`src/rtl/button_bank_debounce.sv`:
```
// Multi-channel push-button conditioner: sync, debounce, press/release,
// click, long-press and auto-repeat events per independent channel.
module button_bank_debounce #(
  parameter int              N_CH       = 4,
  parameter int              CNT_W      = 32,
  parameter int              DEBOUNCE   = 5_000,
  parameter int              LONG_PRESS = 50_000_000,
  parameter int              REPEAT     = 10_000_000,
  parameter logic [N_CH-1:0] ACTIVE_LOW = '0
) (
  input  logic            i_clk,
  input  logic            i_reset,
  input  logic [N_CH-1:0] i_button,
  input  logic [N_CH-1:0] i_repeat_en,
  output logic [N_CH-1:0] o_level,
  output logic [N_CH-1:0] o_press,
  output logic [N_CH-1:0] o_release,
  output logic [N_CH-1:0] o_click,
  output logic [N_CH-1:0] o_long,
  output logic [N_CH-1:0] o_repeat
);

  localparam logic [CNT_W-1:0] DB_LAST = CNT_W'(DEBOUNCE - 1);
  localparam logic [CNT_W-1:0] LP_MAX  = CNT_W'(LONG_PRESS);
  localparam logic [CNT_W-1:0] LP_LAST = CNT_W'(LONG_PRESS - 1);
  localparam logic [CNT_W-1:0] RP_LAST = CNT_W'(REPEAT - 1);
  localparam logic [CNT_W-1:0] ONE     = CNT_W'(1);

  logic [N_CH-1:0] raw;
  assign raw = i_button ^ ACTIVE_LOW;

  for (genvar g = 0; g < N_CH; g++) begin : g_ch
    logic             s1;
    logic             s2;
    logic             level;
    logic             long_done;
    logic [CNT_W-1:0] dcnt;
    logic [CNT_W-1:0] hcnt;
    logic [CNT_W-1:0] rcnt;
    logic             press_q;
    logic             release_q;
    logic             click_q;
    logic             long_q;
    logic             repeat_q;
    logic             accept;
    logic             rise;
    logic             fall;
    logic             hold;

    // A falling edge suppresses hold tracking so click and long never meet.
    always_comb begin
      accept = (s2 != level) && (dcnt == DB_LAST);
      rise   = accept && s2;
      fall   = accept && !s2;
      hold   = level && !fall;
    end

    always_ff @(posedge i_clk or posedge i_reset) begin
      if (i_reset) begin
        s1        <= 1'b0;
        s2        <= 1'b0;
        level     <= 1'b0;
        long_done <= 1'b0;
        dcnt      <= '0;
        hcnt      <= '0;
        rcnt      <= '0;
        press_q   <= 1'b0;
        release_q <= 1'b0;
        click_q   <= 1'b0;
        long_q    <= 1'b0;
        repeat_q  <= 1'b0;
      end else begin
        s1        <= raw[g];
        s2        <= s1;
        press_q   <= rise;
        release_q <= fall;
        click_q   <= fall && !long_done;
        long_q    <= 1'b0;
        repeat_q  <= 1'b0;

        if (s2 == level) begin
          dcnt <= '0;
        end else if (accept) begin
          level <= s2;
          dcnt  <= '0;
        end else begin
          dcnt <= dcnt + ONE;
        end

        if (rise) begin
          hcnt      <= '0;
          rcnt      <= '0;
          long_done <= 1'b0;
        end else if (hold) begin
          if (hcnt != LP_MAX) hcnt <= hcnt + ONE;
          if (hcnt == LP_LAST) begin
            long_q    <= 1'b1;
            long_done <= 1'b1;
            rcnt      <= '0;
          end else if (long_done) begin
            if (!i_repeat_en[g]) begin
              rcnt <= '0;
            end else if (rcnt == RP_LAST) begin
              repeat_q <= 1'b1;
              rcnt     <= '0;
            end else begin
              rcnt <= rcnt + ONE;
            end
          end
        end else begin
          hcnt <= '0;
          rcnt <= '0;
        end
      end
    end

    assign o_level[g]   = level;
    assign o_press[g]   = press_q;
    assign o_release[g] = release_q;
    assign o_click[g]   = click_q;
    assign o_long[g]    = long_q;
    assign o_repeat[g]  = repeat_q;
  end

endmodule

```
`config.mk`:
```
export PLATFORM = ihp-sg13g2
export DESIGN_NAME = button_bank_debounce
export DESIGN_NICKNAME = d
export VERILOG_FILES = /design/src/rtl/button_bank_debounce.sv
export SDC_FILE = /design/constraint.sdc
export NUM_CORES = 1
export LEC_CHECK = 0
export BUFFER_PORTS_ARGS = -buffer_cell sg13g2_buf_2
export CAP_MARGIN = 0
export CORE_MARGIN = 24
export CORE_UTILIZATION = 39
export CTS_CLUSTER_DIAMETER = 120
export DETAILED_ROUTE_END_ITERATION = 10
export GPL_TIMING_DRIVEN = 0
export PLACE_DENSITY = 0.67
export SLEW_MARGIN = 20
export SYNTH_ARGS = -nofsm -noshare
export SYNTH_HDL_FRONTEND = slang
export SYNTH_SLANG_ARGS = --single-unit
```
`constraint.sdc`:
```
create_clock -name i_clk -period 10.9 [get_ports i_clk]
set_input_delay 2.18 -clock i_clk [delete_from_list [all_inputs] [get_ports i_clk]]
set_output_delay 2.18 -clock i_clk [all_outputs]
set_load 0.02 [all_outputs]
```
==> results of run 1 <==
[worst paths after layout]
kind | start | to | slack, ns | cells past startpoint
hold reg to reg | g_ch[1].s1 | g_ch[1].s2 | 0.19 | 0
setup reg to reg | g_ch[3].hcnt[2] | g_ch[3].rcnt[28] | 8.89 | 13
hold / removal | g_ch[1].s1 | g_ch[1].s2 | 0.19 | 0
setup / recovery | i_reset | g_ch[0].hcnt[0] | 7.71 | 7
max in group i_clk | i_repeat_en[2] | g_ch[2].rcnt[25] | 7.76 | 8
min in group asynchronous | i_reset | g_ch[1].hcnt[3] | 2.56 | 4
[metrics by stage]
stage	hold WS, ns	power (W)	worst slack, ns	area (sq um)
6_report	0.190	0.00351	7.71	47200
5_1_grt	0.187	0.00358	7.57	47200
4_1_cts	0.182	0.00352	7.67	47200
3_5_place_dp	0.184	0.00216	7.33	44100
3_3_place_gp	0.185	0.00221	-1.84	43000
2_1_floorplan	0.184	0.00218	1.45	42700
[layout make-up]
cell class,instances,share of cell area
Buffer,422,0.0756
Clock buffer,67,0.0644
Inverter,95,0.0110
Multi-Input combinational cell,1773,0.384
Sequential cell,420,0.436
Timing Repair Buffer,182,0.0292
[report_power, final]
| part | internal [W] | total (W) | switching, W |
|---|---|---|---|
| combinational | 0.0000111 | 0.0000466 | 0.0000353 |
| sequential | 0.00209 | 0.00209 | 0.00000166 |
| clock | 0.000893 | 0.00137 | 0.000470 |
[layer usage]
layer	wire length [um]	vias to the layer above	global-route usage
Metal5	0	-	0
Metal4	1310	0	0.000117
Metal3	31000	276	0.101
Metal2	37300	8189	0.154
Metal1	-	9823	-
[worst max-delay path, delay by kind of cell]
family                 cells  cell delay (ns)
buffers and inverters      7             1.12
[cell families after synthesis]
group / share of synthesized area
AOI/OAI and AO/OA: 0.0582
and+or+nand+nor: 0.274
xor gates and xnor gates: 0.0846
buffers and inverters: 0.0955
DFF: 0.481
muxes: 0.00679
[placed cells by master (no fill, tap or decap), types with 23 or more instances in the layout]
cell	netlist	layout
sg13g2_and2_1	52	52
sg13g2_a21o_1	34	34
sg13g2_nor3_1	92	92
sg13g2_nand4_1	118	118
sg13g2_nor2_1	371	371
sg13g2_nor4_1	81	81
sg13g2_buf_16	1	68
sg13g2_buf_2	107	137
sg13g2_buf_1	288	440
sg13g2_o21ai_1	97	97
sg13g2_and3_1	46	46
sg13g2_dfrbpq_1	420	420
sg13g2_a21oi_1	105	105
sg13g2_nand3_1	130	130
sg13g2_xor2_1	132	132
sg13g2_or4_1	23	23
sg13g2_xnor2_1	117	117
sg13g2_and4_1	54	54
sg13g2_nand2_1	168	168
sg13g2_inv_1	95	95
==> impl_table.tex, run 1 <==
\begin{tabular}{lr}
\hline
Metric & Value \\
\hline
\multicolumn{2}{l}{\textbf{Power}} \\
\quad Standby leakage power & 3990 nW \\
\quad Max VDD drop & 3.45 mV \\
\quad Total power density per cell area & 74.3 mW/mm\^{}2 \\
\multicolumn{2}{l}{\textbf{Timing}} \\
\quad Final setup violating endpoints & 0 \\
\quad Number of endpoints with negative hold slack in the final report & 0 \\
\quad Worst-case headroom to the max-slew limit & 0.867 \\
\quad Maximum operating frequency & 313 MHz \\
\quad Final period utilization & 0.293 \\
\quad Setup repair after global routing missed its margin & no \\
\quad Pins over their fanout limit & 0 \\
\quad Setup TNS & 0 ns \\
\quad Tightest Pin Transition & 0.335 ns \\
\quad Fin. max-slew vios & 0 \\
\quad Time the final worst path needs with I/O delays and setup & 3.19 ns \\
\quad Worst Clk Skew & 0.0108 ns \\
\multicolumn{2}{l}{\textbf{Floorplan}} \\
\quad Height of the chip & 379 um \\
\quad Num tapcells & 0 \\
\quad Die Footprint & 0.144 sq mm \\
\quad Core footprint & 0.108 sq mm \\
\quad Rows & 86 \\
\quad IO Count & 34 \\
\quad Initial Utilization & 0.398 \\
\quad Die Span X & 379 um \\
\multicolumn{2}{l}{\textbf{Synthesis}} \\
\quad Most used standard cell by instance count after synthesis & sg13g2\_dfrbpq\_1 \\
\quad Area share of the largest cell type after synthesis & 0.481 \\
\quad Largest area contributor in the synthesized netlist & sg13g2\_dfrbpq\_1 \\
\quad Flop and latch count out of synthesis & 420 \\
\quad Ranking of synthesized cells by instance count & sg13g2\_dfrbpq\_1 (420), sg13g2\_nor2\_1 (371), sg13g2\_buf\_1 (288) \\
\quad Number of distinct library cells after synthesis & 32 \\
\quad Flip-flop cell with the highest count after synthesis & sg13g2\_dfrbpq\_1 \\
\quad Cell types occupying the most area after synthesis & sg13g2\_dfrbpq\_1 (48\%), sg13g2\_nor2\_1 (6.3\%), sg13g2\_buf\_1 (4.9\%), sg13g2\_xor2\_1 (4.5\%), sg13g2\_xnor2\_1 (4.0\%) \\
\quad Syn Std Cell Area & 0.0427 sq mm \\
\quad Post-synth net total & 2,720 \\
\quad Per-instance average area after synthesis & 15.8 sq um \\
\quad Yosys warns & 1 \\
\quad Post-synthesis instance total & 2,710 \\
\quad Part of the Yosys area used for sequential elements & 0.481 \\
\multicolumn{2}{l}{\textbf{Flow run}} \\
\quad Number of max-cap violations & 0 \\
\multicolumn{2}{l}{\textbf{Routing}} \\
\quad Total iterations of the first detailed-routing run & 4 \\
\quad Routed wire length & 69,600 um \\
\quad Number of design rule violations left after detail routing & 0 \\
\quad Count of vias placed by the detailed router & 18,300 \\
\quad Via density & 6.18 \\
\quad Starting DRC count in detailed routing & 721 \\
\quad Antenna Nets Post-Route & 0 \\
\quad Post-DR wirelength/cell & 23.5 um \\
\multicolumn{2}{l}{\textbf{Clock network}} \\
\quad Clock tree from TritonCTS & done \\
\quad Root buffer selected by CTS & sg13g2\_buf\_16 \\
\quad Clock edge transition at the registers on the reported setup and hold paths & 0.02 ns \\
\quad Setup fix buffers added after clock tree synthesis & 0 \\
\quad Clock latency reported for the late side of the worst-skew pair & 0.30 ns \\
\quad Number of buffers created by CTS & 63 \\
\quad Max Buffers Root-to-Sink & 3 \\
\quad Resized cells post-CTS & 0 \\
\quad Number of hold buffers added after cts & 0 \\
\quad Sink count of the clock tree & 420 \\
\quad Count of H-tree levels built during CTS & 3 \\
\multicolumn{2}{l}{\textbf{Finish}} \\
\quad Nets & 2,967 \\
\quad Fraction of layout cells with a size suffix above 1 & 0.0855 \\
\quad Register area & 0.0206 sq mm \\
\quad Number of diodes & 0 \\
\quad Filler Cell Count & 6,462 \\
\quad Top Registers & g\_ch.dcnt (128), g\_ch.hcnt (128), g\_ch.rcnt (128) \\
\quad Core utilization of the finished layout & 0.439 \\
\quad Count of non-filler cells in the finished layout & 2,959 \\
\quad Area of combinational cells with multiple inputs & 0.0181 sq mm \\
\quad Layout area overhead & 10.3\% \\
\multicolumn{2}{l}{\textbf{Critical path}} \\
\quad Critical path capture point type & async pin \\
\quad Ordered list of cells on the worst path & buf\_2, inv\_1, buf\_1, buf\_1, buf\_1, buf\_1, buf\_1 \\
\quad Crit-path max FO & 8 \\
\quad Cell mode on critical path & sg13g2\_buf\_1 \\
\quad Arrival time at the worst endpoint & 3.30 ns \\
\quad Type of origin of the critical path & input port \\
\quad Req. time, crit path & 11.01 ns \\
\quad Critical path type & in2async \\
\quad Delay of the slowest cell on the worst path & 0.25 ns \\
\quad Critical-path top delay cell & sg13g2\_buf\_1 \\
\multicolumn{2}{l}{\textbf{Placement}} \\
\quad Number of buffer cells added on primary ports & 30 \\
\quad Post-Place Cells & 2,892 \\
\quad Detail Placement HPWL & 50,300 um \\
\quad GPL Wtd Cong & 0.460 \\
\multicolumn{2}{l}{\textbf{Global route}} \\
\quad Largest net degree at the start of global routing & 9 \\
\quad Global-route congestion overflow total & 0 \\
\quad Antenna violations before repair & 0 \\
\quad Vias in the first global route & 18,600 \\
\quad Global-route wire length before repair & 114,000 um \\
\quad Overall global routing resource usage & 0.0626 \\
\multicolumn{2}{l}{\textbf{Min path}} \\
\quad Hold Crit Class & reg2reg \\
\multicolumn{2}{l}{\textbf{Outcome}} \\
\quad Outcome & finished, final reports clean \\
\hline
\end{tabular}
(Power assumes the default switching activity.)
==> run 2: changes to the inputs <==
clock period = 3.08 ns   (was 10.9 ns; I/O delays follow)
==> impl_table.tex, run 2 (same netlist as run 1, synthesis figures left out) <==
\begin{tabular}{lr}
\hline
Metric & Value \\
\hline
\multicolumn{2}{l}{\textbf{Finish}} \\
\quad Top Registers & g\_ch.dcnt (128), g\_ch.hcnt (128), g\_ch.rcnt (128) (unchanged) \\
\quad Most used cells in the layout excluding fill and tap cells & sg13g2\_buf\_1 (438), sg13g2\_dfrbpq\_1 (420), sg13g2\_nor2\_1 (371) (was sg13g2\_buf\_1 (440), sg13g2\_dfrbpq\_1 (420), sg13g2\_nor2\_1 (371)) \\
\quad Count of non-filler cells in the finished layout & 2,956 (was 2,959) \\
\quad Layout area overhead & 10.1\% (was 10.3\%) \\
\quad Number of diodes & 0 (unchanged) \\
\quad Fraction of layout cells with a size suffix above 1 & 0.0856 (was 0.0855) \\
\quad Core utilization of the finished layout & 0.438 (was 0.439) \\
\quad Nets & 2,964 (was 2,967) \\
\quad Most common cell after layout, fill and taps aside & sg13g2\_buf\_1 (unchanged) \\
\multicolumn{2}{l}{\textbf{Critical path}} \\
\quad Arrival time at the worst endpoint & 2.20 ns (was 3.30 ns) \\
\quad Reg-to-Reg Start & g\_ch[1].dcnt[5] (was g\_ch[3].hcnt[2]) \\
\quad Depth of the worst register-to-register path & 12 (was 13) \\
\quad Minimum setup slack among reg-to-reg paths & 1.04 ns (was 8.89 ns) \\
\quad Critical path type & reg2reg (was in2async) \\
\quad Type of origin of the critical path & register (was input port) \\
\quad Req. time, crit path & 3.24 ns (was 11.01 ns) \\
\quad Worst R2R End & g\_ch[1].rcnt[16] (was g\_ch[3].rcnt[28]) \\
\quad Crit-path max FO & 8 (unchanged) \\
\quad Critical path capture point type & register (was async pin) \\
\quad Source of the critical timing path & g\_ch[1].dcnt[5] (was i\_reset) \\
\multicolumn{2}{l}{\textbf{Clock network}} \\
\quad Setup fix buffers added after clock tree synthesis & 0 (unchanged) \\
\quad Sink count of the clock tree & 420 (unchanged) \\
\quad Clock latency reported for the late side of the worst-skew pair & 0.29 ns (was 0.30 ns) \\
\quad Resized cells post-CTS & 0 (unchanged) \\
\quad Root buffer selected by CTS & sg13g2\_buf\_16 (unchanged) \\
\quad Clock edge transition at the registers on the reported setup and hold paths & 0.03 ns (was 0.02 ns) \\
\quad Number of buffers created by CTS & 62 (was 63) \\
\quad Count of H-tree levels built during CTS & 3 (unchanged) \\
\quad Max Buffers Root-to-Sink & 3 (unchanged) \\
\quad Clock tree from TritonCTS & done (unchanged) \\
\quad Number of hold buffers added after cts & 0 (unchanged) \\
\multicolumn{2}{l}{\textbf{Timing}} \\
\quad Setup repair after global routing missed its margin & no (unchanged) \\
\quad Maximum operating frequency & 491 MHz \\
\quad Final period utilization & 0.661 \\
\quad Final Hold Slack & 0.191 ns (was 0.190 ns) \\
\quad Pins over their fanout limit & 0 (unchanged) \\
\quad Final setup violating endpoints & 0 (unchanged) \\
\quad Fin. max-slew vios & 0 (unchanged) \\
\quad Tightest Pin Transition & 0.325 ns (was 0.335 ns) \\
\quad Worst setup margin & 1.04 ns (was 7.71 ns) \\
\quad Worst Clk Skew & 0.00678 ns (was 0.0108 ns) \\
\quad Worst-case headroom to the max-slew limit & 0.870 (was 0.867) \\
\quad Time the final worst path needs with I/O delays and setup & 2.04 ns \\
\quad Number of endpoints with negative hold slack in the final report & 0 (unchanged) \\
\multicolumn{2}{l}{\textbf{Min path}} \\
\quad Hold depth & 0 (unchanged) \\
\quad Hold Crit Class & reg2reg (unchanged) \\
\quad Worst hold path startpoint & g\_ch[3].s1 (was g\_ch[1].s1) \\
\quad Destination of the worst hold path & g\_ch[3].s2 (was g\_ch[1].s2) \\
\multicolumn{2}{l}{\textbf{Power}} \\
\quad Max VDD drop & 4.90 mV (was 3.45 mV) \\
\quad Cell-internal power & 0.0105 W (was 0.00299 W) \\
\quad Combinational share of power & 0.013 (about the same) \\
\quad Clock group share of total power & 0.383 (was 0.390) \\
\quad Switching part of the total & 0.143 (was 0.145) \\
\quad Relative contribution of sequential cells to total power & 0.604 (was 0.597) \\
\quad Standby leakage power & 3990 nW (about the same) \\
\quad Final total power & 0.0123 W (was 0.00351 W) \\
\quad Net switching component of the power & 0.00175 W (was 0.000507 W) \\
\quad Total power density per cell area & 260 mW/mm\^{}2 (was 74.3 mW/mm\^{}2) \\
\multicolumn{2}{l}{\textbf{Floorplan}} \\
\quad Height of the chip & 379 um (unchanged) \\
\quad Core footprint & 0.108 sq mm (unchanged) \\
\quad Die Span X & 379 um (unchanged) \\
\quad Initial Utilization & 0.398 (unchanged) \\
\quad IO Count & 34 (unchanged) \\
\quad Rows & 86 (unchanged) \\
\quad Die Footprint & 0.144 sq mm (unchanged) \\
\quad Num tapcells & 0 (unchanged) \\
\multicolumn{2}{l}{\textbf{Global route}} \\
\quad Antenna violations before repair & 0 (unchanged) \\
\quad Global-route wire length before repair & 113,000 um (was 114,000 um) \\
\quad Vias in the first global route & 18,600 (about the same) \\
\quad Largest net degree at the start of global routing & 9 (unchanged) \\
\quad Overall global routing resource usage & 0.0618 (was 0.0626) \\
\quad Global-route congestion overflow total & 0 (unchanged) \\
\multicolumn{2}{l}{\textbf{Routing}} \\
\quad Routed wire length on Metal4 & 786 um (was 1310 um) \\
\quad Starting DRC count in detailed routing & 708 (was 721) \\
\quad WL Metal2 & 37,300 um (about the same) \\
\quad Via density & 6.11 (was 6.18) \\
\quad Antenna Nets Post-Route & 0 (unchanged) \\
\quad Post-DR wirelength/cell & 23.2 um (was 23.5 um) \\
\quad Routed wire length & 68,600 um (was 69,600 um) \\
\quad DR WL Metal3 & 30,500 um (was 31,000 um) \\
\quad Total iterations of the first detailed-routing run & 4 (unchanged) \\
\quad Count of vias placed by the detailed router & 18,100 (was 18,300) \\
\quad Number of design rule violations left after detail routing & 0 (unchanged) \\
\multicolumn{2}{l}{\textbf{Placement}} \\
\quad Detail Placement HPWL & 49,900 um (was 50,300 um) \\
\quad GPL Wtd Cong & 0.458 (was 0.460) \\
\quad Number of buffer cells added on primary ports & 30 (unchanged) \\
\quad Worst slack at placement & 0.869 ns (was 7.33 ns) \\
\quad Post-Place Cells & 2,890 (was 2,892) \\
\multicolumn{2}{l}{\textbf{Flow run}} \\
\quad Number of max-cap violations & 0 (unchanged) \\
\multicolumn{2}{l}{\textbf{Outcome}} \\
\quad Outcome & finished, final reports clean (unchanged) \\
\hline
\end{tabular}
## run 2: cell count changes in the layout (fill, tap and decap cells not counted), sizes merged
cell | previous run | this run
buf | 671 | 667
inv | 95 | 96
## run 2: worst max path at each step
stage / end / cells past startpoint
5_1_grt: g_ch[1].rcnt[16] / 12
4_1_cts: g_ch[3].rcnt[11] / 13
3_3_place_gp: g_ch[0].dcnt[2] / 2
3_5_place_dp: g_ch[2].dcnt[11] / 7
2_1_floorplan: g_ch[0].click_q / 1
6_report: g_ch[1].rcnt[16] / 12
## run 2: power by group through the flow
stage / sequential, W / clock (W) / combinational [W]
floorplan: 0.00749 / 0 / 0.0000958
global placement: 0.00752 / 0 / 0.000135
detailed placement: 0.00747 / 0 / 0.000167
CTS: 0.00741 / 0.00476 / 0.000168
global route: 0.00740 / 0.00495 / 0.000183
finish: 0.00741 / 0.00469 / 0.000162
## run 2: worst max-delay path: stages, from the launching register on
cell	delay (ns)
sg13g2_dfrbpq_1	0.16
sg13g2_buf_1	0.10
sg13g2_nor4_1	0.19
sg13g2_nand4_1	0.24
sg13g2_or4_1	0.25
sg13g2_buf_2	0.09
sg13g2_buf_1	0.15
sg13g2_nand3_1	0.08
sg13g2_buf_4	0.10
sg13g2_buf_1	0.17
sg13g2_buf_2	0.13
sg13g2_buf_1	0.16
sg13g2_nor2_1	0.08
## run 2: routing by layer
metal,share of wire,vias to the layer above,global-route usage
Metal1,-,9811,-
Metal2,0.54,8085,0.150
Metal3,0.44,174,0.102
Metal4,0.011,3,0
Metal5,0.00016,-,0
## run 2: area by class of cell
type	count	area, sq um
clock buffer	65	2950
fill	6473	60400
clock inverter	1	10.9
sequential	420	20600
buffer	422	3570
timing repair buffer	180	1360
multi-input combinational	1773	18100
inverter	95	523
## run 2: metrics by stage
step	cell area, sq um	setup TNS, ns
3_3_place_gp	43000	-211.12
4_1_cts	47100	0
3_5_place_dp	44100	0
2_1_floorplan	42800	0
6_report	47100	0
5_1_grt	47100	0
